<file path="src/rtl/rv32_divider.sv">
// Multi-cycle RV32M divider (DIV/DIVU/REM/REMU): restoring shift-subtract, one
// quotient bit per clock, fixed 33-cycle latency from accepted start to done.
module rv32_divider #(
    parameter int WIDTH = 32
) (
    input  logic             clk,
    input  logic             rst_n,
    input  logic             start,
    input  logic [1:0]       op,
    input  logic [WIDTH-1:0] a,
    input  logic [WIDTH-1:0] b,
    output logic             busy,
    output logic             done,
    output logic [WIDTH-1:0] result
);

    localparam int CW = $clog2(WIDTH + 1);

    typedef enum logic [1:0] {IDLE, CALC, FIN} state_t;

    state_t           state;
    logic [1:0]       op_q;
    logic [WIDTH-1:0] a_q;
    logic [WIDTH-1:0] dvs;
    logic [WIDTH:0]   rem;
    logic [WIDTH-1:0] quo;
    logic [CW-1:0]    cnt;
    logic             q_neg, r_neg, dz, ovf;

    logic             signed_op;
    logic [WIDTH-1:0] a_mag, b_mag;
    logic [WIDTH:0]   shifted, trial;
    logic [WIDTH-1:0] q_fin, r_fin, res_fin;

    always_comb begin
        signed_op = ~op[0];
        a_mag     = (signed_op && a[WIDTH-1]) ? (~a + 1'b1) : a;
        b_mag     = (signed_op && b[WIDTH-1]) ? (~b + 1'b1) : b;
        // rem < dvs always, so its low WIDTH bits hold the whole value
        shifted   = {rem[WIDTH-1:0], quo[WIDTH-1]};
        trial     = shifted - {1'b0, dvs};
        q_fin     = q_neg ? (~quo + 1'b1) : quo;
        r_fin     = r_neg ? (~rem[WIDTH-1:0] + 1'b1) : rem[WIDTH-1:0];
        if (dz)
            res_fin = op_q[1] ? a_q : {WIDTH{1'b1}};
        else if (ovf)
            res_fin = op_q[1] ? '0 : {1'b1, {(WIDTH-1){1'b0}}};
        else
            res_fin = op_q[1] ? r_fin : q_fin;
    end

    always_ff @(posedge clk or negedge rst_n) begin
        if (!rst_n) begin
            state  <= IDLE;
            op_q   <= '0;
            a_q    <= '0;
            dvs    <= '0;
            rem    <= '0;
            quo    <= '0;
            cnt    <= '0;
            q_neg  <= 1'b0;
            r_neg  <= 1'b0;
            dz     <= 1'b0;
            ovf    <= 1'b0;
            busy   <= 1'b0;
            done   <= 1'b0;
            result <= '0;
        end else begin
            done <= 1'b0;
            case (state)
                IDLE: begin
                    if (start) begin
                        op_q  <= op;
                        a_q   <= a;
                        dvs   <= b_mag;
                        rem   <= '0;
                        quo   <= a_mag;
                        cnt   <= CW'(WIDTH);
                        q_neg <= signed_op & (a[WIDTH-1] ^ b[WIDTH-1]);
                        r_neg <= signed_op & a[WIDTH-1];
                        dz    <= (b == '0);
                        ovf   <= signed_op && (a == {1'b1, {(WIDTH-1){1'b0}}})
                                 && (b == {WIDTH{1'b1}});
                        busy  <= 1'b1;
                        state <= CALC;
                    end
                end
                CALC: begin
                    if (!trial[WIDTH]) begin
                        rem <= trial;
                        quo <= {quo[WIDTH-2:0], 1'b1};
                    end else begin
                        rem <= shifted;
                        quo <= {quo[WIDTH-2:0], 1'b0};
                    end
                    cnt <= cnt - 1'b1;
                    if (cnt == CW'(1))
                        state <= FIN;
                end
                FIN: begin
                    result <= res_fin;
                    done   <= 1'b1;
                    busy   <= 1'b0;
                    state  <= IDLE;
                end
                default: state <= IDLE;
            endcase
        end
    end

endmodule
</file>
<file path="config.mk">
export PLATFORM = ihp-sg13g2
export DESIGN_NAME = rv32_divider
export DESIGN_NICKNAME = d
export VERILOG_FILES = /design/src/rtl/rv32_divider.sv
export SDC_FILE = /design/constraint.sdc
export NUM_CORES = 1
export LEC_CHECK = 0
export ABC_AREA = 0
export BUFFER_PORTS_ARGS = -buffer_cell sg13g2_buf_2
export CORE_MARGIN = 20
export CORE_UTILIZATION = 25
export CTS_CLUSTER_SIZE = 4
export DETAILED_ROUTE_END_ITERATION = 16
export SYNTH_ARGS = -nofsm -noshare
export SYNTH_HDL_FRONTEND = slang
export SYNTH_SLANG_ARGS = --single-unit
</file>
<file path="constraint.sdc">
create_clock -name clk -period 3.02 [get_ports clk]
set_input_delay 0.151 -clock clk [delete_from_list [all_inputs] [get_ports clk]]
set_output_delay 0.151 -clock clk [all_outputs]
set_load 0.005 [all_outputs]
</file>
==> impl_metrics.prom, run 1 <==
# TYPE chip_impl_metric gauge
chip_impl_metric{name="wl_per_cell",unit="um"} 33.6
chip_impl_metric{name="leakage",unit="nW"} 4570
chip_impl_metric{name="ys_ff_latch",unit=""} 175
chip_impl_metric{name="fanout_violations",unit=""} 1
chip_impl_metric{name="cts-buffers-inserted",unit=""} 49
chip_impl_info{name="setup_repair_after_global_routing_missed_its_margin",value="false"} 1
chip_impl_metric{name="critical_path_arrival",unit="ps"} 2880
chip_impl_metric{name="synth_xor_xnor_area_share",unit=""} 0.0801
chip_impl_metric{name="cts_sinks",unit=""} 175
chip_impl_metric{name="count_of_synthesis_stage_warnings_from_yosys",unit=""} 1
chip_impl_metric{name="cts_resized",unit=""} 0
chip_impl_info{name="failing_checks",value="fanout limit"} 1
chip_impl_info{name="worstPathCellList",value="nand2b_2, a221oi_1, nor2_1, a221oi_1, buf_2, or4_2, nand4_1, nand3_1, and4_1, a21oi_1, buf_1, o21ai_1, nand3_1"} 1
chip_impl_metric{name="tapcell.inserted",unit=""} 0
chip_impl_metric{name="seqPwrFrac",unit=""} 0.351
chip_impl_metric{name="p_comb_frac",unit=""} 0.442
chip_impl_metric{name="final-max-slew-violation-count",unit=""} 0
chip_impl_metric{name="clock_latency",unit="ps"} 300
chip_impl_metric{name="detailroute.wirelength.metal4",unit="um"} 3510
chip_impl_metric{name="number_of_global_route_vias_before_repair",unit=""} 13200
chip_impl_metric{name="wirelength",unit="um"} 64600
chip_impl_info{name="endpoint_kind_of_the_worst_setup_timing_path",value="flop"} 1
chip_impl_metric{name="p_clk_frac",unit=""} 0.207
chip_impl_metric{name="yosysUniqueCellTypes",unit=""} 39
chip_impl_metric{name="cellPowerDensity",unit="mW/mm^2"} 590
chip_impl_metric{name="power.net_switching",unit="mW"} 6.01
chip_impl_metric{name="post-route-period-util",unit=""} 0.901
chip_impl_info{name="hp-class",value="primary input to flop"} 1
chip_impl_metric{name="fp.coreArea",unit="sq mm"} 0.0979
chip_impl_metric{name="clock_path_buffers",unit=""} 3
chip_impl_metric{name="nets",unit=""} 1980
chip_impl_metric{name="power_report.internal_total",unit="mW"} 9.98
chip_impl_metric{name="report.final.setup_viol",unit=""} 0
chip_impl_metric{name="synth-seq-area-share",unit=""} 0.343
chip_impl_info{name="crit_path_start_kind",value="flop"} 1
chip_impl_metric{name="post_cts_hold_buffer_count",unit=""} 0
chip_impl_metric{name="port-buffer-count",unit=""} 102
chip_impl_info{name="run_status",value="complete, but fails checks"} 1
chip_impl_metric{name="synth-simple-area-share",unit=""} 0.265
chip_impl_metric{name="floorplan.initialDensity",unit=""} 0.256
chip_impl_metric{name="syn2layout_area_growth",unit="%"} 8.32
chip_impl_metric{name="htree_num_levels",unit=""} 5
chip_impl_metric{name="timing_hold_violations_final",unit=""} 0
chip_impl_info{name="postSynth.topFlopCell",value="sg13g2_dfrbpq_1"} 1
chip_impl_metric{name="worst_slew_pin_slew",unit="ps"} 617
chip_impl_metric{name="drv_cap",unit=""} 0
chip_impl_info{name="crit_type",value="flop to flop"} 1
chip_impl_metric{name="synth_nets",unit=""} 1917
chip_impl_metric{name="synth-compound-area-share",unit=""} 0.174
chip_impl_metric{name="path_max_fanout",unit=""} 8
chip_impl_metric{name="dp.final_hpwl",unit="um"} 52900
chip_impl_metric{name="antenna_left",unit=""} 0
chip_impl_metric{name="die_h",unit="um"} 356
chip_impl_metric{name="vias_per_cell",unit=""} 6.97
chip_impl_metric{name="metal3_length",unit="um"} 31500
chip_impl_metric{name="grt_pass1_wl",unit="um"} 96000
chip_impl_metric{name="track_usage",unit=""} 0.0648
chip_impl_metric{name="die_area",unit="sq mm"} 0.127
chip_impl_metric{name="post_synth_inst_count",unit=""} 1848
chip_impl_metric{name="rrSetupSlack",unit="ps"} 300
chip_impl_metric{name="finalPower",unit="mW"} 16.0
chip_impl_metric{name="delay_of_the_slowest_cell_on_the_worst_path",unit="ps"} 300
chip_impl_metric{name="vias",unit=""} 13400
chip_impl_metric{name="die_width",unit="um"} 356
chip_impl_metric{name="gr-total-overflow",unit=""} 0
chip_impl_metric{name="pin_count",unit=""} 103
chip_impl_metric{name="worstPathRequired",unit="ps"} 3180
chip_impl_info{name="main_combinational_cell_family_by_area_after_synthesis",value="simple AND/OR/NAND/NOR gates"} 1
chip_impl_metric{name="drcViolationCount",unit=""} 0
chip_impl_metric{name="netlist_area",unit="sq mm"} 0.0250
chip_impl_metric{name="ir_worst_vdd",unit="V"} 0.0153
chip_impl_metric{name="post_synth.cell_area_avg",unit="sq um"} 13.5
chip_impl_metric{name="swShare",unit=""} 0.376
chip_impl_metric{name="post-place-ws",unit="ps"} 92.4
chip_impl_info{name="crit_path_top_delay_cell",value="sg13g2_nand4_1"} 1
chip_impl_metric{name="antennaDiodeCount",unit=""} 0
chip_impl_metric{name="rows",unit=""} 82
chip_impl_metric{name="antenna_found_initial",unit=""} 1
chip_impl_metric{name="detail_route.first_pass.iterations",unit=""} 5
chip_impl_metric{name="clock.fmax",unit="GHz"} 0.368
chip_impl_metric{name="fin_skew",unit="ps"} 18.0
chip_impl_metric{name="tns",unit="ps"} 0
chip_impl_info{name="cts_tree",value="built"} 1
chip_impl_metric{name="post-route-worst-setup-slack",unit="ps"} 300
chip_impl_metric{name="first_iter_violations",unit=""} 904
chip_impl_metric{name="worst_slew_margin_relative_to_its_limit",unit=""} 0.754
chip_impl_metric{name="cts.reportedPaths.clkPinSlew",unit="ps"} 20
chip_impl_metric{name="synth_mux_area_frac",unit=""} 0.0254
chip_impl_metric{name="gp_congestion",unit=""} 0.508
chip_impl_metric{name="post-route-min-period",unit="ps"} 2720
chip_impl_metric{name="metal2Wirelength",unit="um"} 29500
chip_impl_metric{name="fraction_of_final_layout_cells_with_drive_strength_greater_than_1",unit=""} 0.0904
chip_impl_info{name="clock_tree.root_cell",value="sg13g2_buf_16"} 1
chip_impl_metric{name="grt_max_degree",unit=""} 17
-- critical path, delay by kind of cell (launching register included) --
kind                   cells  cell delay [ps]
AND/OR/NAND/NOR            7             1150
flip-flops                 1              230
buffers and inverters      2              380
AO/OA/AOI/OAI              4              810
-- power by group through the flow --
stage	clock network (mW)	registers, mW	logic [mW]
after CTS	3.32	5.61	6.94
final	3.31	5.62	7.07
after detailed placement	0	5.62	6.90
after global routing	3.43	5.73	7.77
after global placement	0	5.59	6.73
after floorplan	0	5.01	6.04
-- cells by family (layout without fill, tap and decap cells) --
group           count (synthesis)  in the layout
compound gates                426            426
xor+xnor                      138            138
buf+inv                       340            416
flops                         175            175
mux                            35             35
simple gates                  734            734
-- final timing paths --
kind	end	depth (start not counted)	start
setup / recovery	rem[19]$_DFFE_PN0P_	13	quo[31]$_DFFE_PN0P_
max in group asynchronous	rem[19]$_DFFE_PN0P_	5	rst_n
setup reg to reg	rem[19]$_DFFE_PN0P_	13	quo[31]$_DFFE_PN0P_
hold reg to reg	result[9]$_DFFE_PN0P_	2	result[9]$_DFFE_PN0P_
min in group asynchronous	a_q[8]$_DFFE_PN0P_	1	rst_n
hold / removal	op_q[1]$_DFFE_PN0P_	3	op[1]
-- repair_timing --
item / 4_1_cts / 5_1_grt
setup buffers: 0 / 3
endpoints found under the setup margin: 0 / 30
endpoints found under the hold margin: 0 / 0
-- state kept, by name, summed over array words and instances (netlist names), 2 cells and up --
signal	flops
a_q	32
result	32
rem	32
quo	32
dvs	32
cnt	6
state	2
-- layout make-up --
class / instances / area (sq um)
repair buffers: 273 / 2170
clock inverters: 15 / 81.6
clock buffers: 49 / 2220
multi-input cells: 1333 / 13600
fillers: 6646 / 70800
flip-flops and latches: 175 / 8570
inverters: 79 / 430
-- cell usage after synthesis (32+ instances only) --
cell type | count | share of area
sg13g2_buf_2 | 33 | 0.012
sg13g2_inv_1 | 79 | 0.017
sg13g2_buf_1 | 190 | 0.055
sg13g2_o21ai_1 | 205 | 0.074
sg13g2_nand2_1 | 166 | 0.048
sg13g2_nand4_1 | 32 | 0.014
sg13g2_a22oi_1 | 64 | 0.028
sg13g2_a21oi_1 | 79 | 0.029
sg13g2_a221oi_1 | 47 | 0.027
sg13g2_nand2b_1 | 75 | 0.027
sg13g2_dfrbpq_1 | 175 | 0.34
sg13g2_nor2_1 | 120 | 0.035
sg13g2_xor2_1 | 43 | 0.025
sg13g2_nor3_1 | 62 | 0.022
sg13g2_xnor2_1 | 95 | 0.055
sg13g2_mux2_1 | 35 | 0.025
sg13g2_nor2b_1 | 36 | 0.013
sg13g2_nand3_1 | 89 | 0.032
-- layer usage --
metal   track usage  share of wire  vias to the layer above
Metal1            -              -                     6566
Metal2        0.146           0.46                     6305
Metal3        0.113           0.49                      536
Metal4      0.00285          0.054                        7
Metal5            0        0.00098                        -
-- cell usage in the layout (no fill, tap or decap), types with 2 or more instances in the layout --
master           instances
sg13g2_nor4_2            5
sg13g2_and3_1            8
sg13g2_nor2b_2           2
sg13g2_mux2_1           35
sg13g2_nor3_2            3
sg13g2_buf_1           168
sg13g2_a21o_1           27
sg13g2_or3_1            15
sg13g2_nand3_1          89
sg13g2_nor2b_1          36
sg13g2_buf_16           49
sg13g2_o21ai_1         205
sg13g2_inv_1            94
sg13g2_a221oi_1         47
sg13g2_nand2_2           2
sg13g2_and4_1            9
sg13g2_and2_1           30
sg13g2_nand2b_1         75
sg13g2_a21oi_1          79
sg13g2_a22oi_1          64
sg13g2_or2_1            18
sg13g2_nor3_1           62
sg13g2_a21oi_2           3
sg13g2_dfrbpq_1        175
sg13g2_or4_1            12
sg13g2_nand4_1          32
sg13g2_nor2_1          120
sg13g2_nor4_1           26
sg13g2_nand3b_1         20
sg13g2_buf_2           105
sg13g2_xor2_1           43
sg13g2_nand2_1         166
sg13g2_xnor2_1          95
-- metrics by stage --
stage          area (sq um)  utilization  instances  hold WS (ps)
6_report              27100        0.277       1924          46.6
5_1_grt               27100        0.277       1924          3.29
4_1_cts               27100        0.277       1921          21.7
3_5_place_dp          24800        0.253       1857           278
3_3_place_gp          24800        0.253       1857           272
2_1_floorplan         25000            -       1848           247
No activity file was read; power rests on OpenSTA's default activity.
==> run 2, diff against run 1 <==
==> constraint.sdc (replaced) <==
create_clock -name clk -period 3 [get_ports clk]
set_input_delay 0.15 -clock clk [delete_from_list [all_inputs] [get_ports clk]]
set_output_delay 0.15 -clock clk [all_outputs]
set_load 0.005 [all_outputs]
==> run 2 against run 1 <==
Against the previous run: the run still ends with fanout limit unresolved; clock power about the same; count of clock-buffer cells in the layout unchanged; wire length increased by 0.92%; sequential power about the same; combinational power increased by 1%; global-route usage increased by 0.064 points; cell count increased by 0.21%; utilization about the same; critical path type unchanged; highest routed layer unchanged.
==> impl_metrics.prom, run 2 (synthesis gave the netlist of run 1 again) <==
# TYPE chip_impl_metric gauge
chip_impl_info{name="reg2reg_to",value="rem[22]$_DFFE_PN0P_"} 1
chip_impl_metric{name="leakage",unit="nW"} 4560
chip_impl_metric{name="fill_cells",unit=""} 6643
chip_impl_metric{name="utilization",unit=""} 0.277
chip_impl_metric{name="report.final.setup_viol",unit=""} 0
chip_impl_metric{name="post_cts.repair.setup_buffers",unit=""} 0
chip_impl_metric{name="ir_worst_vdd",unit="V"} 0.00819
chip_impl_metric{name="antennaDiodeCount",unit=""} 0
chip_impl_info{name="rr_startpoint",value="quo[31]$_DFFE_PN0P_"} 1
chip_impl_metric{name="first_iter_violations",unit=""} 939
chip_impl_metric{name="p_comb_frac",unit=""} 0.443
chip_impl_info{name="hold-path-endpoint",value="a_q[11]$_DFFE_PN0P_"} 1
chip_impl_metric{name="htree_num_levels",unit=""} 5
chip_impl_info{name="hp-start",value="a[11]"} 1
chip_impl_metric{name="drcViolationCount",unit=""} 0
chip_impl_metric{name="die_h",unit="um"} 356
chip_impl_metric{name="hold_ws",unit="ps"} 62.6
chip_impl_metric{name="clock_latency",unit="ps"} 300
chip_impl_info{name="hp-class",value="primary input to flop"} 1
chip_impl_metric{name="grt_pass1_wl",unit="um"} 97300
chip_impl_metric{name="cts_sinks",unit=""} 175
chip_impl_metric{name="wl_per_cell",unit="um"} 33.8
chip_impl_metric{name="timing_hold_violations_final",unit=""} 0
chip_impl_metric{name="die_width",unit="um"} 356
chip_impl_metric{name="r2r_cells",unit=""} 12
chip_impl_info{name="crit_type",value="flop to flop"} 1
chip_impl_metric{name="cts-buffers-inserted",unit=""} 49
chip_impl_metric{name="power.net_switching",unit="mW"} 6.07
chip_impl_metric{name="vias_per_cell",unit=""} 6.98
chip_impl_metric{name="critical_path_arrival",unit="ps"} 2820
chip_impl_metric{name="post-place-ws",unit="ps"} 355
chip_impl_info{name="failing_checks",value="fanout limit"} 1
chip_impl_metric{name="path_max_fanout",unit=""} 8
chip_impl_info{name="crit_path_start_kind",value="flop"} 1
chip_impl_metric{name="swShare",unit=""} 0.376
chip_impl_info{name="mostFrequentLayoutCells",value="205 x sg13g2_o21ai_1, 175 x sg13g2_dfrbpq_1, 170 x sg13g2_buf_1"} 1
chip_impl_metric{name="seqPwrFrac",unit=""} 0.350
chip_impl_metric{name="gr-total-overflow",unit=""} 0
chip_impl_metric{name="wirelength",unit="um"} 65200
chip_impl_metric{name="power_report.internal_total",unit="mW"} 10.1
chip_impl_metric{name="tapcell.inserted",unit=""} 0
chip_impl_metric{name="track_usage",unit=""} 0.0654
chip_impl_metric{name="floorplan.initialDensity",unit=""} 0.256
chip_impl_info{name="setup_repair_after_global_routing_missed_its_margin",value="false"} 1
chip_impl_metric{name="rrSetupSlack",unit="ps"} 340
chip_impl_metric{name="port-buffer-count",unit=""} 102
chip_impl_metric{name="cellPowerDensity",unit="mW/mm^2"} 594
chip_impl_metric{name="worst_slew_margin_relative_to_its_limit",unit=""} 0.807
chip_impl_info{name="clock_tree.root_cell",value="sg13g2_buf_16"} 1
chip_impl_metric{name="detail_route.first_pass.iterations",unit=""} 4
chip_impl_metric{name="number_of_global_route_vias_before_repair",unit=""} 13300
chip_impl_metric{name="post-place-cells",unit=""} 1863
chip_impl_metric{name="post-route-worst-setup-slack",unit="ps"} 340
chip_impl_metric{name="clock.fmax",unit="GHz"} 0.376
chip_impl_metric{name="worst_hold_path.num_cells",unit=""} 3
chip_impl_metric{name="detailed_place.area",unit="sq mm"} 0.0248
chip_impl_metric{name="tns",unit="ps"} 0
chip_impl_metric{name="final-max-slew-violation-count",unit=""} 0
chip_impl_metric{name="die_area",unit="sq mm"} 0.127
chip_impl_metric{name="rows",unit=""} 82
chip_impl_metric{name="dp.final_hpwl",unit="um"} 53200
chip_impl_metric{name="nets",unit=""} 1984
chip_impl_info{name="endpoint_kind_of_the_worst_setup_timing_path",value="flop"} 1
chip_impl_metric{name="vias",unit=""} 13500
chip_impl_metric{name="fp.coreArea",unit="sq mm"} 0.0979
chip_impl_metric{name="finish.cell_count_without_fillers",unit=""} 1928
chip_impl_metric{name="worstPathRequired",unit="ps"} 3160
chip_impl_metric{name="fin_skew",unit="ps"} 14.9
chip_impl_metric{name="worst_slew_pin_slew",unit="ps"} 483
chip_impl_metric{name="final_area",unit="sq mm"} 0.0271
chip_impl_info{name="mostFrequentLayoutCell",value="sg13g2_o21ai_1"} 1
chip_impl_metric{name="post-route-period-util",unit=""} 0.887
chip_impl_metric{name="finalPower",unit="mW"} 16.1
chip_impl_metric{name="grt_max_degree",unit=""} 17
chip_impl_metric{name="cts.reportedPaths.clkPinSlew",unit="ps"} 20
chip_impl_info{name="run_status",value="complete, but fails checks"} 1
chip_impl_metric{name="fanout_violations",unit=""} 1
chip_impl_metric{name="syn2layout_area_growth",unit="%"} 8.48
chip_impl_metric{name="p_clk_frac",unit=""} 0.207
chip_impl_metric{name="drv_cap",unit=""} 0
chip_impl_metric{name="gp_congestion",unit=""} 0.510
chip_impl_info{name="cts_tree",value="built"} 1
chip_impl_metric{name="post-route-min-period",unit="ps"} 2660
chip_impl_metric{name="fraction_of_final_layout_cells_with_drive_strength_greater_than_1",unit=""} 0.0908
chip_impl_metric{name="clock_path_buffers",unit=""} 3
chip_impl_metric{name="antenna_found_initial",unit=""} 1
chip_impl_metric{name="pin_count",unit=""} 103
chip_impl_metric{name="antenna_left",unit=""} 0
[run 2: cell count changes in the layout (fill, tap and decap cells not counted), sizes merged]
cell         previous run  this run
dlygate4sd3             0         1
buf                   322       325
[run 2: how the worst max path moves through the flow]
| stage | startpoint | end | depth (start not counted) |
|---|---|---|---|
| floorplan | quo[31]$_DFFE_PN0P_ | rem[7]$_DFFE_PN0P_ | 19 |
| global placement | quo[31]$_DFFE_PN0P_ | rem[22]$_DFFE_PN0P_ | 12 |
| detailed placement | quo[31]$_DFFE_PN0P_ | rem[26]$_DFFE_PN0P_ | 12 |
| CTS | dvs[1]$_DFFE_PN0P_ | rem[26]$_DFFE_PN0P_ | 12 |
| global route | dvs[1]$_DFFE_PN0P_ | rem[26]$_DFFE_PN0P_ | 12 |
| finish | quo[31]$_DFFE_PN0P_ | rem[22]$_DFFE_PN0P_ | 12 |
[run 2: repair_timing]
| item | 4_1_cts | 5_1_grt |
|---|---|---|
| hold buffers | 1 | 0 |
| gates resized for setup | 0 | 0 |
| hold endpoints to repair | 1 | 0 |
[run 2: final cells by class]
cell class	count	area (sq um)	area share
Clock inverter	15	81.6	0.00301
Inverter	79	430	0.0158
Sequential cell	175	8570	0.316
Multi-Input combinational cell	1333	13600	0.502
Clock buffer	49	2220	0.0819
Timing Repair Buffer	277	2210	0.0815
[run 2: per-layer routing]
metal | part of all wire | routed length, um | vias to the layer above | global-route usage
Metal5 | 0.00052 | 34 | - | 0
Metal1 | - | - | 6562 | -
Metal2 | 0.45 | 29500 | 6344 | 0.147
Metal4 | 0.059 | 3850 | 6 | 0.00460
Metal3 | 0.49 | 31700 | 542 | 0.114
[run 2: power groups by stage]
| stage | Clock, mW | Combinational, mW | Sequential, mW |
|---|---|---|---|
| CTS | 3.35 | 7.02 | 5.64 |
| global route | 3.45 | 7.84 | 5.75 |
| finish | 3.34 | 7.14 | 5.65 |
| global placement | 0 | 6.81 | 5.63 |
| floorplan | 0 | 6.08 | 5.04 |
| detailed placement | 0 | 6.98 | 5.65 |
[run 2: worst max-delay path: stages, from the launching register on]
cell and delay (ps):
sg13g2_dfrbpq_1 240, sg13g2_nand3b_1 190, sg13g2_and3_2 150, sg13g2_a21o_1 170, sg13g2_a221oi_1 220, sg13g2_or4_2 230, sg13g2_nand4_1 290, sg13g2_nand3_1 90
sg13g2_and4_1 240, sg13g2_a21oi_1 250, sg13g2_buf_1 230, sg13g2_o21ai_1 140, sg13g2_nand3_1 90
